File: config.mk
export PLATFORM = ihp-sg13g2
export DESIGN_NAME = pipe_shifter
export DESIGN_NICKNAME = d
export VERILOG_FILES = /design/src/rtl/pipe_shifter.sv
export SDC_FILE = /design/constraint.sdc
export NUM_CORES = 1
export LEC_CHECK = 0
export ABC_AREA = 0
export BUFFER_PORTS_ARGS = -buffer_cell sg13g2_buf_2
export CORE_UTILIZATION = 56
export DETAILED_ROUTE_END_ITERATION = 8
export GPL_TIMING_DRIVEN = 0
export PLACE_DENSITY_LB_ADDON = 0.08
export RECOVER_POWER = 100
export REMOVE_ABC_BUFFERS = 1
export SYNTH_ARGS = -nofsm -noshare
export SYNTH_HDL_FRONTEND = slang
export SYNTH_SLANG_ARGS = --single-unit
File: constraint.sdc
create_clock -name clk_i -period 1.1 [get_ports clk_i]
set_input_delay 0.055 -clock clk_i [delete_from_list [all_inputs] [get_ports clk_i]]
set_output_delay 0.055 -clock clk_i [all_outputs]
set_load 0.05 [all_outputs]
File: src/rtl/pipe_shifter.sv
// Elastic, pipelined barrel shifter (SLL/SRL/SRA) with valid/ready at both ends, flush and tag.
// Optional rotate-right on op 2'b11 when SHIFTER_ROTATE_EN is defined; otherwise op 2'b11 is SLL.
module pipe_shifter #(
  parameter int unsigned WIDTH       = 32,
  parameter int unsigned PIPE_STAGES = 2,
  parameter int unsigned TAG_W       = 5,
  localparam int unsigned SHW        = $clog2(WIDTH)
) (
  input  logic             clk_i,
  input  logic             rst_i,
  input  logic             flush_i,
  input  logic             valid_i,
  output logic             ready_o,
  input  logic [WIDTH-1:0] data_i,
  input  logic [SHW-1:0]   shamt_i,
  input  logic [1:0]       op_i,
  input  logic [TAG_W-1:0] tag_i,
  output logic             valid_o,
  input  logic             ready_i,
  output logic [WIDTH-1:0] data_o,
  output logic [TAG_W-1:0] tag_o
);

  localparam int unsigned LvlBase  = SHW / PIPE_STAGES;
  localparam int unsigned LvlExtra = SHW % PIPE_STAGES;

  // Earlier stages take the leftover mux levels.
  function automatic int unsigned lvl_lo(input int unsigned k);
    return k * LvlBase + ((k < LvlExtra) ? k : LvlExtra);
  endfunction

  function automatic int unsigned lvl_cnt(input int unsigned k);
    return LvlBase + ((k < LvlExtra) ? 1 : 0);
  endfunction

  function automatic logic [WIDTH-1:0] shift_level(input logic [WIDTH-1:0] d,
                                                   input int unsigned      sh,
                                                   input logic [1:0]       op);
    logic signed [WIDTH-1:0] s;
    logic        [WIDTH-1:0] r;
    s = d;
    case (op)
      2'b01:   r = d >> sh;
      2'b10:   r = s >>> sh;
`ifdef SHIFTER_ROTATE_EN
      2'b11:   r = (d >> sh) | (d << (WIDTH - sh));
`endif
      default: r = d << sh;
    endcase
    return r;
  endfunction

  logic [PIPE_STAGES-1:0] r_valid;
  logic [WIDTH-1:0]       r_data  [PIPE_STAGES];
  logic [SHW-1:0]         r_shamt [PIPE_STAGES];
  logic [1:0]             r_op    [PIPE_STAGES];
  logic [TAG_W-1:0]       r_tag   [PIPE_STAGES];

  logic [PIPE_STAGES-1:0] w_in_valid;
  logic [PIPE_STAGES-1:0] w_ready;
  logic [PIPE_STAGES-1:0] w_load;
  logic [WIDTH-1:0]       w_in_data  [PIPE_STAGES];
  logic [SHW-1:0]         w_in_shamt [PIPE_STAGES];
  logic [1:0]             w_in_op    [PIPE_STAGES];
  logic [TAG_W-1:0]       w_in_tag   [PIPE_STAGES];
  logic [WIDTH-1:0]       w_nxt_data [PIPE_STAGES];

  always_comb begin
    w_in_valid[0] = valid_i;
    w_in_data[0]  = data_i;
    w_in_shamt[0] = shamt_i;
    w_in_op[0]    = op_i;
    w_in_tag[0]   = tag_i;
    for (int unsigned k = 1; k < PIPE_STAGES; k++) begin
      w_in_valid[k] = r_valid[k-1];
      w_in_data[k]  = r_data[k-1];
      w_in_shamt[k] = r_shamt[k-1];
      w_in_op[k]    = r_op[k-1];
      w_in_tag[k]   = r_tag[k-1];
    end
  end

  always_comb begin
    logic [WIDTH-1:0] w_d;
    for (int unsigned k = 0; k < PIPE_STAGES; k++) begin
      w_d = w_in_data[k];
      for (int unsigned l = 0; l < SHW; l++) begin
        if (l >= lvl_lo(k) && l < lvl_lo(k) + lvl_cnt(k) && w_in_shamt[k][l]) begin
          w_d = shift_level(w_d, 32'd1 << l, w_in_op[k]);
        end
      end
      w_nxt_data[k] = w_d;
    end
  end

  // A stage can take new content if it or any later stage has a bubble, or the sink accepts.
  always_comb begin
    logic w_any_empty;
    w_any_empty = 1'b0;
    for (int unsigned i = 0; i < PIPE_STAGES; i++) begin
      w_any_empty                  = w_any_empty | ~r_valid[PIPE_STAGES-1-i];
      w_ready[PIPE_STAGES-1-i]     = ready_i | w_any_empty;
    end
    for (int unsigned k = 0; k < PIPE_STAGES; k++) begin
      w_load[k] = w_ready[k] & w_in_valid[k] & ~flush_i;
    end
  end

  assign ready_o = w_ready[0] & ~flush_i;
  assign valid_o = r_valid[PIPE_STAGES-1];
  assign data_o  = r_data[PIPE_STAGES-1];
  assign tag_o   = r_tag[PIPE_STAGES-1];

  always_ff @(posedge clk_i) begin
    if (rst_i) begin
      r_valid <= '0;
      for (int unsigned k = 0; k < PIPE_STAGES; k++) begin
        r_data[k]  <= '0;
        r_shamt[k] <= '0;
        r_op[k]    <= '0;
        r_tag[k]   <= '0;
      end
    end else begin
      for (int unsigned k = 0; k < PIPE_STAGES; k++) begin
        if (flush_i) begin
          r_valid[k] <= 1'b0;
        end else if (w_ready[k]) begin
          r_valid[k] <= w_in_valid[k];
        end
        // Payload only moves with a real transfer so idle stages stay quiet.
        if (w_load[k]) begin
          r_data[k]  <= w_nxt_data[k];
          r_shamt[k] <= w_in_shamt[k];
          r_op[k]    <= w_in_op[k];
          r_tag[k]   <= w_in_tag[k];
        end
      end
    end
  end

endmodule
-- Yosys cells after proc, flatten, opt, wreduce, memory -nomap -nowiden
Memory sizes are Yosys's and may differ from the RTL's.
Cells that the tools add are included.
- register bits after elaboration: 2
- latch bits: 0
- RAM bits: 88
- bits in read-only memories: 0
- output and inout bits: 39
- logic and storage cells: 56
- memories: 4
- add/subtract/negate cells: 0
- multipliers: 0
- divide/modulo/power cells: 0
- $lt $le $gt $ge: 0
- equality and inequality tests: 4
- shift operators: 0
- muxes and demuxes: 26
- bitwise operators: 19
- reductions and logical operators: 1
- memories (memory ; depth ; bits a word ; read ports ; clocked after Yosys merged registers in ; write ports ; RTL line ; source):
    r_data ; 2 ; 32 ; 2 ; 0 ; 2 ; 54 ; logic [WIDTH-1:0] r_data [PIPE_STAGES];
    r_shamt ; 2 ; 5 ; 1 ; 0 ; 2 ; 55 ; logic [SHW-1:0] r_shamt [PIPE_STAGES];
    r_tag ; 2 ; 5 ; 2 ; 0 ; 2 ; 57 ; logic [TAG_W-1:0] r_tag [PIPE_STAGES];
    r_op ; 2 ; 2 ; 1 ; 0 ; 2 ; 56 ; logic [1:0] r_op [PIPE_STAGES];
- operators by type and width (kind ; count):
    case mux 32 bit (2 select lines) ; 5
    2-to-1 mux 32 bit ; 7
    2-to-1 mux 5 bit ; 4
    bitwise OR 1 bit ; 11
    2-to-1 mux 1 bit ; 8
    AND 1 bit ; 5
    == test 2 x 1 -> 1 bit (second input constant) ; 2
    == test 2 bit (second input constant) ; 2
    2-to-1 mux 2 bit ; 2
    NOT 1 bit ; 3
    OR reduction 2 bit ; 1

-- Longest topological paths before layout
Gate-level depths: netlist (run 1).
- depth after elaboration: 9
- gate-level depth with buffers: 9
- mapped depth without buffers: 5

-- Worst setup path after synthesis (run 1)
OpenSTA, ideal clock, no wires.
- path type: flip-flop to flip-flop
- from: reg r_valid[1]
- to: mem r_data[0][22]
- setup time: 0.134 ns
- arrival time: 1.110 ns
- required time: 0.966 ns
- setup slack: -0.144 ns
- stages on the path, launching flop included: 9
- buffers on the path: 3
- period minus slack after synthesis: 1.244 ns
- cell sequence: dfrbpq_1 > nand3b_1 > buf_1 > and3_1 > buf_2 > and2_1 > buf_1 > a22oi_1 > nand4_1
- RTL lines (what ; RTL line ; source):
    start: declaration ; 53 ; logic [PIPE_STAGES-1:0] r_valid;
    start signal: indexed assignment ; 128 ; r_valid[k] <= w_in_valid[k];
    end: declaration ; 54 ;

==> results of run 1 <==
-- critical path, stage by stage (launching register included) --
cell      delay, ps
dfrbpq_2        200
buf_8            80
xor2_1          120
buf_2           130
buf_8            80
and2_2          110
buf_8            80
nor2b_2         200
a22oi_1         130
o21ai_1          80
-- power groups by stage --
stage                     Sequential, mW  Combinational, mW  Clock [mW]
after floorplan                     4.22               1.14           0
after global placement              4.24               1.70           0
after detailed placement            4.20               1.64           0
after CTS                           4.17               1.88        3.14
after global routing                4.19               2.22        3.23
final                               4.18               2.09        3.08
-- metal layers --
layer | wire length (µm) | GRT usage | part of all wire | up-vias
Metal4 | 3900 | 0.00830 | 0.10 | 13
Metal5 | 118 | 0 | 0.0030 | -
Metal3 | 16900 | 0.207 | 0.44 | 581
Metal2 | 17900 | 0.333 | 0.46 | 4078
Metal1 | - | - | - | 4126
-- synth_stat cells, types with 17 or more instances --
master / count
a21oi_1: 57
mux4_1: 19
buf_1: 106
buf_2: 32
a22oi_1: 54
and2_1: 28
nand3_1: 68
nor2_1: 53
a21o_1: 17
dfrbpq_1: 80
nand2_1: 81
nand2b_1: 30
nor3_1: 17
a221oi_1: 23
o21ai_1: 126
nor2b_1: 44
inv_1: 22
mux2_1: 95
-- sequential cells by signal (all words and copies together), names as in the netlist --
register,count
r_data,64
r_shamt,2
r_op,2
r_valid,2
r_tag,10
-- logic make-up (layout without fill, tap and decap cells) --
logic type / count (synthesis) / count (layout) / share of synthesized area
multiplexers: 114 / 114 / 0.174
buffers and inverters: 181 / 333 / 0.111
AO/OA/AOI/OAI: 277 / 277 / 0.198
AND/OR/NAND/NOR: 376 / 376 / 0.235
other: 1 / 80 / 0.000515
flip-flops: 80 / 80 / 0.278
XOR/XNOR: 3 / 3 / 0.00309
-- per-stage QoR --
stage | setup TNS (ps) | instances | hold slack [ps] | area, µm²
after floorplan | -103220 | 952 | 151 | 13200
after global placement | -172140 | 1039 | 216 | 14000
after detailed placement | -60210 | 1171 | 223 | 15000
after CTS | -6130 | 1242 | 22.8 | 17100
after global routing | -10560 | 1263 | 28.2 | 17800
final | -6970 | 1263 | 45.5 | 17800
-- area by class of cell --
class	instances	area [µm²]	area share
Multi-Input combinational cell	770	8770	0.492
Timing Repair Buffer	294	3660	0.205
Sequential cell	80	3930	0.220
Clock buffer	17	749	0.0421
Tie cell	80	581	0.0326
Inverter	22	132	0.00743
-- repair_timing --
item / 4_1_cts / 5_1_grt
pin swaps: 49 / 44
endpoints found under the setup margin: 78 / 70
endpoints found under the hold margin: 10 / 0
gates cloned: 0 / 0
setup buffers: 55 / 26
hold buffers: 9 / 0
gates resized for setup: 193 / 81
-- worst min-delay path by stage --
stage | endpoint | from | depth (start not counted)
global route | r_valid[0] | valid_i | 3
CTS | r_valid[0] | valid_i | 3
floorplan | r_op[0][0] | op_i[0] | 2
finish | r_valid[0] | valid_i | 3
detailed placement | r_shamt[0][4] | shamt_i[4] | 3
global placement | r_tag[0][2] | tag_i[2] | 3
==> metrics.csv, run 1 <==
stage,metric,value,unit
final_layout,insertedDiodeCount,0,
timing,final_period_minus_worst_setup_slack,1340,ps
setup_path,crit_fanout,7,
clock_network,clock-root-buffer,buf_8,
pwr,p_int,7.26,mW
clock_network,worst_skew_pair.late_latency,300,ps
global_route,grt_start_max_net_pins,17,
global_route,overall_global_routing_usage,0.134,
global_route,grt_first_pass_wirelength,57200,µm
yosys,synth-seq-cells,80,
floorplan,top_level_port_count,88,
run_status,failed_checks,"max-fanout violations, negative setup slack",
setup_path,critical_path.endpoint,r_data[0][42],
setup_path,crit_path_start,r_op[0][0],
place,hpwlAfterDp,29000,µm
setup_path,crit_type,flop to flop,
final_layout,syn2layout_area_growth,26.4,%
place,final_weighted_congestion_in_routability_driven_placement,0.522,
yosys,yosysSeqAreaShare,0.278,
floorplan,core-area,24500,µm²
setup_path,setup.reg_to_reg.worst_slack,-240,ps
setup_path,rr_endpoint,r_data[0][42],
pwr,relative_contribution_of_sequential_cells_to_total_power,0.447,
pwr,design_power_total,9.35,mW
route,detail_route.wirelength,38900,µm
run_status,run_status,"finished, violations left",
hold_path,hold_class,input port to flop,
timing,finalCritPeriodShare,1.22,
timing,worst_pin_slew,388,ps
clock_network,worst_setup_hold_path_clk_slew,30,ps
route,ant_nets,0,
clock_network,cts_tree,done,
global_route,via_count_of_the_first_global_routing_pass,8298,
final_layout,fill_cells,1159,
route,firstDrtPassIters,5,
floorplan,tap-cell-count,0,
timing,timing_max_transition_violations_final,0,
yosys,yosys-top-cells-area,"dfrbpq_1, mux2_1, o21ai_1, buf_1, mux4_1",
global_route,grt_remaining_overflow,0,
route,detail_route.wl_per_cell,30.8,µm
yosys,synth_top_area_frac,0.278,
pwr,static-leakage-power,557,nW
floorplan,die_width,194,µm
timing,hold_viol_final,0,
setup_path,worst_r2r_path_depth,9,
floorplan,die_area,37500,µm²
timing,setup_ws,-240,ps
place,port_buffers,87,
timing,final.setup_skew,7.95,ps
global_route,antenna_found_initial,0,
clock_network,cts_num_sinks,80,
clock_network,cts_buffers,17,
yosys,yosys_warnings,1,
setup_path,critical_path.startpoint_type,flop,
yosys,syn-cell-area,14100,µm²
route,via_per_inst,6.97,
floorplan,floorplan.initialDensity,0.576,
pwr,comb_power_share,0.224,
pwr,vdd_ir_drop_max,20200,µV
pwr,power_per_cell_area,525,nW/µm²
timing,grt_setup_unrepaired,true,
setup_path,timing.critical_path.arrival,1490,ps
timing,maxClockFrequency,746,MHz
setup_path,cp.required,1250,ps
yosys,synthDominantAreaCellType,dfrbpq_1,
timing,report.final.setup_viol,58,
route,drt_iter0_markers,884,
floorplan,die_height,194,µm
pwr,share_clk_of_total_power,0.330,
final_layout,final_common_cell,o21ai_1,
timing,max_fanout_violation_count,1,
final_layout,layout.cells.most_common_list,"o21ai_1, buf_1, mux2_1",
route,routed-via-count,8798,
timing,max_slew_headroom,0.845,
yosys,post_synth_inst_count,1032,
pwr,swShare,0.223,
yosys,dominantRegCellSynth,dfrbpq_1,
floorplan,rows,41,
place,placement.setup.worst_slack,-1260,ps
clock_network,clock_path_buffers,2,
final_layout,nets,1314,
yosys,syn-mean-instance-area,13.7,µm²
final_layout,layout-drive-gt1-share,0.190,
job,drv.max_cap_violation_count,0,
setup_path,timing.critical_path.to_type,flop,
pwr,p_sw,2.09,mW
setup_path,reg_to_reg_critical_path_startpoint,r_op[0][0],
final_layout,final_core_utilization,0.728,
route,remaining_drc_errors,0,
clock_network,htree_levels,4,
yosys,synth.lib_cells_used.distinct,34,
No activity file was read; power rests on OpenSTA's default activity.
==> inputs of run 2 (changes only) <==
--- a/config.mk
+++ b/config.mk
@@ -5,9 +5,9 @@
 export SDC_FILE = /design/constraint.sdc
 export NUM_CORES = 1
 export LEC_CHECK = 0
-export ABC_AREA = 0
+export ABC_AREA = 1
 export BUFFER_PORTS_ARGS = -buffer_cell sg13g2_buf_2
-export CORE_UTILIZATION = 56
+export CORE_UTILIZATION = 54
 export DETAILED_ROUTE_END_ITERATION = 8
 export GPL_TIMING_DRIVEN = 0
 export PLACE_DENSITY_LB_ADDON = 0.08
==> run 2 against run 1 <==
Effect of this change: sequential share of layout area up 2.4 points; critical path depth grew 2; cell count is 0.55% higher; clock power is essentially flat; register-to-register slack better by 80 ps; clock-buffer cell count stayed put; critical path type unchanged; sequential power is essentially flat; combinational power down 13%; the run still ends with max-fanout violations, negative setup slack unresolved; die area shrank 13%.
==> metrics.csv, run 2 <==
stage,metric,value,unit
yosys,post_synth_inst_count,1011,
pwr,vdd_ir_drop_max,13700,µV
timing,max_fanout_violation_count,1,
yosys,dominantRegCellSynth,dfrbpq_1,
timing,finalCritPeriodShare,1.15,
yosys,yosys-top-cells-area,"dfrbpq_1, nand2_1, nand3_1, o21ai_1, buf_1",
timing,tns,-7180,ps
yosys,synthDominantAreaCellType,dfrbpq_1,
floorplan,tap-cell-count,0,
setup_path,timing.critical_path.to_type,flop,
final_layout,final_common_cell,nand2_1,
clock_network,clock-root-buffer,buf_8,
setup_path,crit_fanout,8,
run_status,run_status,"finished, violations left",
clock_network,worst_setup_hold_path_clk_slew,30,ps
route,routed-via-count,7600,
setup_path,crit_type,flop to flop,
place,hpwlAfterDp,21100,µm
yosys,cell_with_the_most_instances_after_synthesis,nand2_1,
global_route,grt_remaining_overflow,0,
final_layout,nets,1321,
setup_path,cp_slowest_stage_delay,200,ps
place,placement.setup.worst_slack,-1200,ps
floorplan,die_area,32800,µm²
route,detail_route.wirelength,29700,µm
setup_path,crit_path_top_delay_cell,dfrbpq_2,
hold_path,hold_class,input port to flop,
yosys,syn-cell-area,11500,µm²
global_route,via_count_of_the_first_global_routing_pass,7035,
clock_network,htree_levels,4,
timing,hold_viol_final,0,
floorplan,die_width,181,µm
global_route,overall_global_routing_usage,0.113,
route,remaining_drc_errors,0,
yosys,synth-seq-cells,80,
timing,setup_ws,-165,ps
route,firstDrtPassIters,5,
final_layout,layout-drive-gt1-share,0.225,
clock_network,worst_skew_pair.late_latency,290,ps
floorplan,core-area,20900,µm²
route,drt_iter0_markers,557,
setup_path,timing.critical_path.arrival,1440,ps
timing,timing_max_transition_violations_final,0,
floorplan,die_height,181,µm
timing,grt_setup_unrepaired,true,
final_layout,final_core_utilization,0.768,
clock_network,cts_num_sinks,80,
floorplan,floorplan.initialDensity,0.552,
floorplan,top_level_port_count,88,
timing,final_period_minus_worst_setup_slack,1270,ps
pwr,power_per_cell_area,563,nW/µm²
timing,maxClockFrequency,790,MHz
yosys,syn-mean-instance-area,11.4,µm²
global_route,grt_first_pass_wirelength,43900,µm
pwr,static-leakage-power,431,nW
final_layout,insertedDiodeCount,0,
job,drv.max_cap_violation_count,0,
yosys,synth.lib_cells_used.distinct,24,
setup_path,cp.required,1280,ps
final_layout,reg.largest.list,"r_data x64, r_tag x10",
floorplan,rows,38,
setup_path,critPathBufInv,4,
route,ant_nets,0,
final_layout,max_flop_register,r_data,
setup_path,worstPathCellList,"xnor2_1, buf_4, inv_8, buf_4, buf_8, o21ai_1, a21oi_2, a21oi_2, nor2_1, o21ai_1, o21ai_1",
clock_network,cts_tree,done,
setup_path,worst_path_most_repeated_cell,o21ai_1,
route,detail_route.wl_per_cell,23.4,µm
place,port_buffers,87,
timing,report.final.setup_viol,76,
final_layout,number_of_flip_flops_under_the_largest_register_name,64,
run_status,failed_checks,"max-fanout violations, negative setup slack",
setup_path,top_delay_family_on_crit_path,compound AO/OA/AOI/OAI gates,
global_route,antenna_found_initial,0,
route,via_per_inst,5.98,
timing,hold-worst-slack,50.2,ps
timing,max_slew_headroom,0.907,
yosys,yosysSeqAreaShare,0.340,
yosys,synth_top_area_frac,0.340,
clock_network,cts_buffers,17,
timing,worst_pin_slew,233,ps
yosys,yosys-top-cells-count,"nand2_1, nand3_1, o21ai_1",
final_layout,layout.cells.most_common_list,"nand2_1, nand3_1, o21ai_1",
pwr,design_power_total,9.03,mW
setup_path,setup.reg_to_reg.worst_slack,-170,ps
setup_path,critical_path.startpoint_type,flop,
global_route,grt_start_max_net_pins,17,
clock_network,clock_path_buffers,2,
place,final_weighted_congestion_in_routability_driven_placement,0.513,
yosys,yosys_warnings,1,
timing,final.setup_skew,8.38,ps
final_layout,syn2layout_area_growth,39.2,%
run 2: cells by family (layout without fill, tap and decap cells):
| group | after synthesis | after routing | synth area share |
|---|---|---|---|
| xor+xnor | 2 | 2 | 0.00252 |
| buf+inv | 186 | 366 | 0.119 |
| simple gates | 558 | 558 | 0.391 |
| flops | 80 | 80 | 0.340 |
| other cells | 1 | 80 | 0.000630 |
| compound gates | 184 | 184 | 0.147 |
run 2: per-stage QoR:
step | cells | cell area [µm²]
finish | 1270 | 16000
detailed placement | 1177 | 12700
floorplan | 989 | 11200
global route | 1270 | 16000
global placement | 1076 | 12000
CTS | 1242 | 15000
run 2: area by class of cell:
class | instances | area (µm²)
Sequential cell | 80 | 3930
Timing Repair Buffer | 264 | 3600
Inverter | 85 | 555
Fill cell | 963 | 4850
Clock buffer | 17 | 749
Tie cell | 80 | 581
Multi-Input combinational cell | 744 | 6630
run 2: final timing paths:
check,startpoint,end,cells after the start
setup / recovery,r_op[0][1],r_data[0][46],11
hold / removal,shamt_i[2],r_data[0][0],4
setup reg to reg,r_op[0][1],r_data[0][46],11
hold reg to reg,r_data[0][54],r_data[0][54],2
run 2: routing by layer:
layer,wire [µm],global-route usage,vias up
Metal1,-,-,3761
Metal5,3,0,-
Metal3,11900,0.164,409
Metal2,15000,0.300,3426
Metal4,2730,0.00613,4
run 2: power breakdown:
group	switching, mW	internal (mW)	total, mW
Sequential	0.0637	4.09	4.15
Clock	0.891	2.17	3.06
Combinational	0.993	0.821	1.81
run 2: worst reg2reg max path: cells and delay by family (launching register included):
kind / cells / stage delay, ps
AO/OA/AOI/OAI: 5 / 420
XOR/XNOR: 1 / 110
buffers and inverters: 4 / 380
flip-flops: 1 / 200
AND/OR/NAND/NOR: 1 / 50
run 2: repair_timing:
action                     in CTS  in global routing
pin swaps                      40                 63
gates cloned                    0                  0
hold buffers                   12                  0
setup endpoints to repair      78                 78
gates resized for setup       188                134
setup buffers                  52                 50
hold endpoints to repair       11                  0
==> inputs of run 3 (changes only) <==
--- a/config.mk
+++ b/config.mk
@@ -7,8 +7,9 @@
 export LEC_CHECK = 0
 export ABC_AREA = 1
 export BUFFER_PORTS_ARGS = -buffer_cell sg13g2_buf_2
-export CORE_UTILIZATION = 54
+export CORE_UTILIZATION = 62
 export DETAILED_ROUTE_END_ITERATION = 8
+export GPL_ROUTABILITY_DRIVEN = 1
 export GPL_TIMING_DRIVEN = 0
 export PLACE_DENSITY_LB_ADDON = 0.08
 export RECOVER_POWER = 100
@@ -16,3 +17,4 @@
 export SYNTH_ARGS = -nofsm -noshare
 export SYNTH_HDL_FRONTEND = slang
 export SYNTH_SLANG_ARGS = --single-unit
+export TNS_END_PERCENT = 1
==> constraint.sdc (replaced) <==
create_clock -name clk_i -period 1.6 [get_ports clk_i]
set_input_delay 0.08 -clock clk_i [delete_from_list [all_inputs] [get_ports clk_i]]
set_output_delay 0.08 -clock clk_i [all_outputs]
set_load 0.05 [all_outputs]
==> run 3 against run 2 <==
Effect of this change: the flow finishes with violations (max-fanout violations); register-to-register slack gained 210 ps; clock-buffer cell count is the same; worst hold slack got worse by 25 ps; utilization decreased by 1.7 points; maximum frequency shrank 19%; critical path type unchanged; critical endpoint is now r_data[0][59]; largest cell class unchanged.
==> metrics.csv, run 3 (synthesis results as in run 2) <==
stage,metric,value,unit
floorplan,core-area,18000,µm²
place,hpwlAfterDp,20400,µm
timing,grt_setup_unrepaired,true,
route,drt_iter0_markers,518,
clock_network,clock_path_buffers,2,
global_route,antenna_found_initial,0,
place,final_weighted_congestion_in_routability_driven_placement,0.549,
setup_path,timing.critical_path.arrival,1760,ps
run_status,run_status,"finished, violations left",
timing,report.final.setup_viol,0,
hold_path,hold_class,input port to flop,
setup_path,critical_path.startpoint_type,flop,
setup_path,crit_type,flop to flop,
route,via_per_inst,5.86,
hold_path,timing.hold.worst_path_depth,3,
timing,max_fanout_violation_count,1,
clock_network,htree_levels,4,
route,remaining_drc_errors,0,
timing,final_period_minus_worst_setup_slack,1560,ps
timing,hold-worst-slack,25.3,ps
clock_network,cts_buffers,17,
route,detail_route.wl_per_cell,21.3,µm
final_layout,number_of_flip_flops_under_the_largest_register_name,64,
final_layout,final_common_cell,nand2_1,
timing,maxClockFrequency,643,MHz
timing,timing_max_transition_violations_final,0,
job,drv.max_cap_violation_count,0,
global_route,overall_global_routing_usage,0.120,
floorplan,floorplan.initialDensity,0.641,
final_layout,insertedDiodeCount,0,
final_layout,layout.cells.most_common_list,"nand2_1, nand3_1, o21ai_1",
route,routed-via-count,7072,
setup_path,crit_fanout,8,
clock_network,clock-root-buffer,buf_4,
pwr,static-leakage-power,340,nW
pwr,vdd_ir_drop_max,12700,µV
global_route,via_count_of_the_first_global_routing_pass,6838,
global_route,grt_start_max_net_pins,17,
clock_network,worst_skew_pair.late_latency,330,ps
floorplan,top_level_port_count,88,
floorplan,rows,35,
run_status,failed_checks,max-fanout violations,
setup_path,worst_r2r_path_depth,13,
final_layout,syn2layout_area_growth,17.0,%
setup_path,cp.required,1800,ps
final_layout,max_flop_register,r_data,
final_layout,nets,1258,
timing,final.setup_skew,3.24,ps
global_route,grt_remaining_overflow,0,
final_layout,layout-drive-gt1-share,0.116,
route,detail_route.wirelength,25700,µm
clock_network,cts_tree,done,
final_layout,reg.largest.list,"r_data x64, r_tag x10",
floorplan,die_height,171,µm
clock_network,cts_num_sinks,80,
timing,max_slew_headroom,0.898,
timing,worst_pin_slew,256,ps
place,port_buffers,87,
route,ant_nets,0,
pwr,design_power_total,5.00,mW
pwr,power_per_cell_area,371,nW/µm²
floorplan,die_width,171,µm
floorplan,die_area,29400,µm²
setup_path,timing.critical_path.to_type,flop,
timing,hold_viol_final,0,
floorplan,tap-cell-count,0,
route,firstDrtPassIters,6,
timing,finalCritPeriodShare,0.972,
global_route,grt_first_pass_wirelength,41200,µm
timing,tns,0,ps
clock_network,worst_setup_hold_path_clk_slew,30,ps
## run 3: changes by cell type in the layout (fill, tap and decap cells not counted), moves of 11 or more
cell | before | now
buf_1 | 113 | 100
nand2_2 | 65 | 14
nand2_1 | 231 | 282
a21oi_1 | 27 | 44
a21oi_2 | 18 | 1
buf_8 | 32 | 21
buf_4 | 21 | 10
buf_16 | 37 | 0
## run 3: worst paths after layout
path,from,endpoint,slack (ps)
max reg2reg,r_op[0][0],r_data[0][59],40
min,shamt_i[2],r_data[0][29],30
max,r_op[0][0],r_data[0][59],40
min reg2reg,r_data[0][32],r_data[0][32],280
## run 3: final cells by class
cell class | instances | area (µm²)
timing repair buffer | 201 | 1860
sequential | 80 | 3920
multi-input combinational | 744 | 6260
clock buffer | 17 | 392
fill | 931 | 4490
inverter | 85 | 475
tie | 80 | 581
## run 3: layer usage
metal / up-vias / GRT usage / wire length [µm]
Metal2: 3133 / 0.306 / 12700
Metal5: - / 0 / 0
Metal3: 302 / 0.185 / 11100
Metal1: 3637 / - / -
Metal4: 0 / 0.00326 / 1850
## run 3: worst max-delay path, stage by stage, from the launching register on
cell	delay [ps]
dfrbpq_1	200
xnor2_1	160
buf_8	130
inv_2	20
buf_1	100
buf_2	120
buf_2	120
buf_4	130
o21ai_1	60
a21oi_1	100
a21oi_2	50
o21ai_1	110
nand2_1	70
o21ai_1	40
## run 3: report_power, final
group / switching, mW / internal [mW]
Combinational: 0.587 / 0.316
Clock: 0.510 / 0.752
Sequential: 0.0333 / 2.80
## run 3: repair_timing
action                                  4_1_cts  5_1_grt
gates resized for setup                      34       32
pin swaps                                     8        4
setup buffers                                 3        3
endpoints found under the hold margin        11        0
hold buffers                                 13        0
endpoints found under the setup margin       70       68
## run 3: per-stage QoR
step           setup WS [ps]  utilization  cell area, µm²  cells
6_report                44.5        0.750           13500   1207
5_1_grt                -57.0        0.750           13500   1207
4_1_cts                -6.67        0.746           13400   1204
3_5_place_dp            -875        0.705           12700   1172
3_3_place_gp           -2390        0.667           12000   1076
2_1_floorplan          -1260            -           11200    989
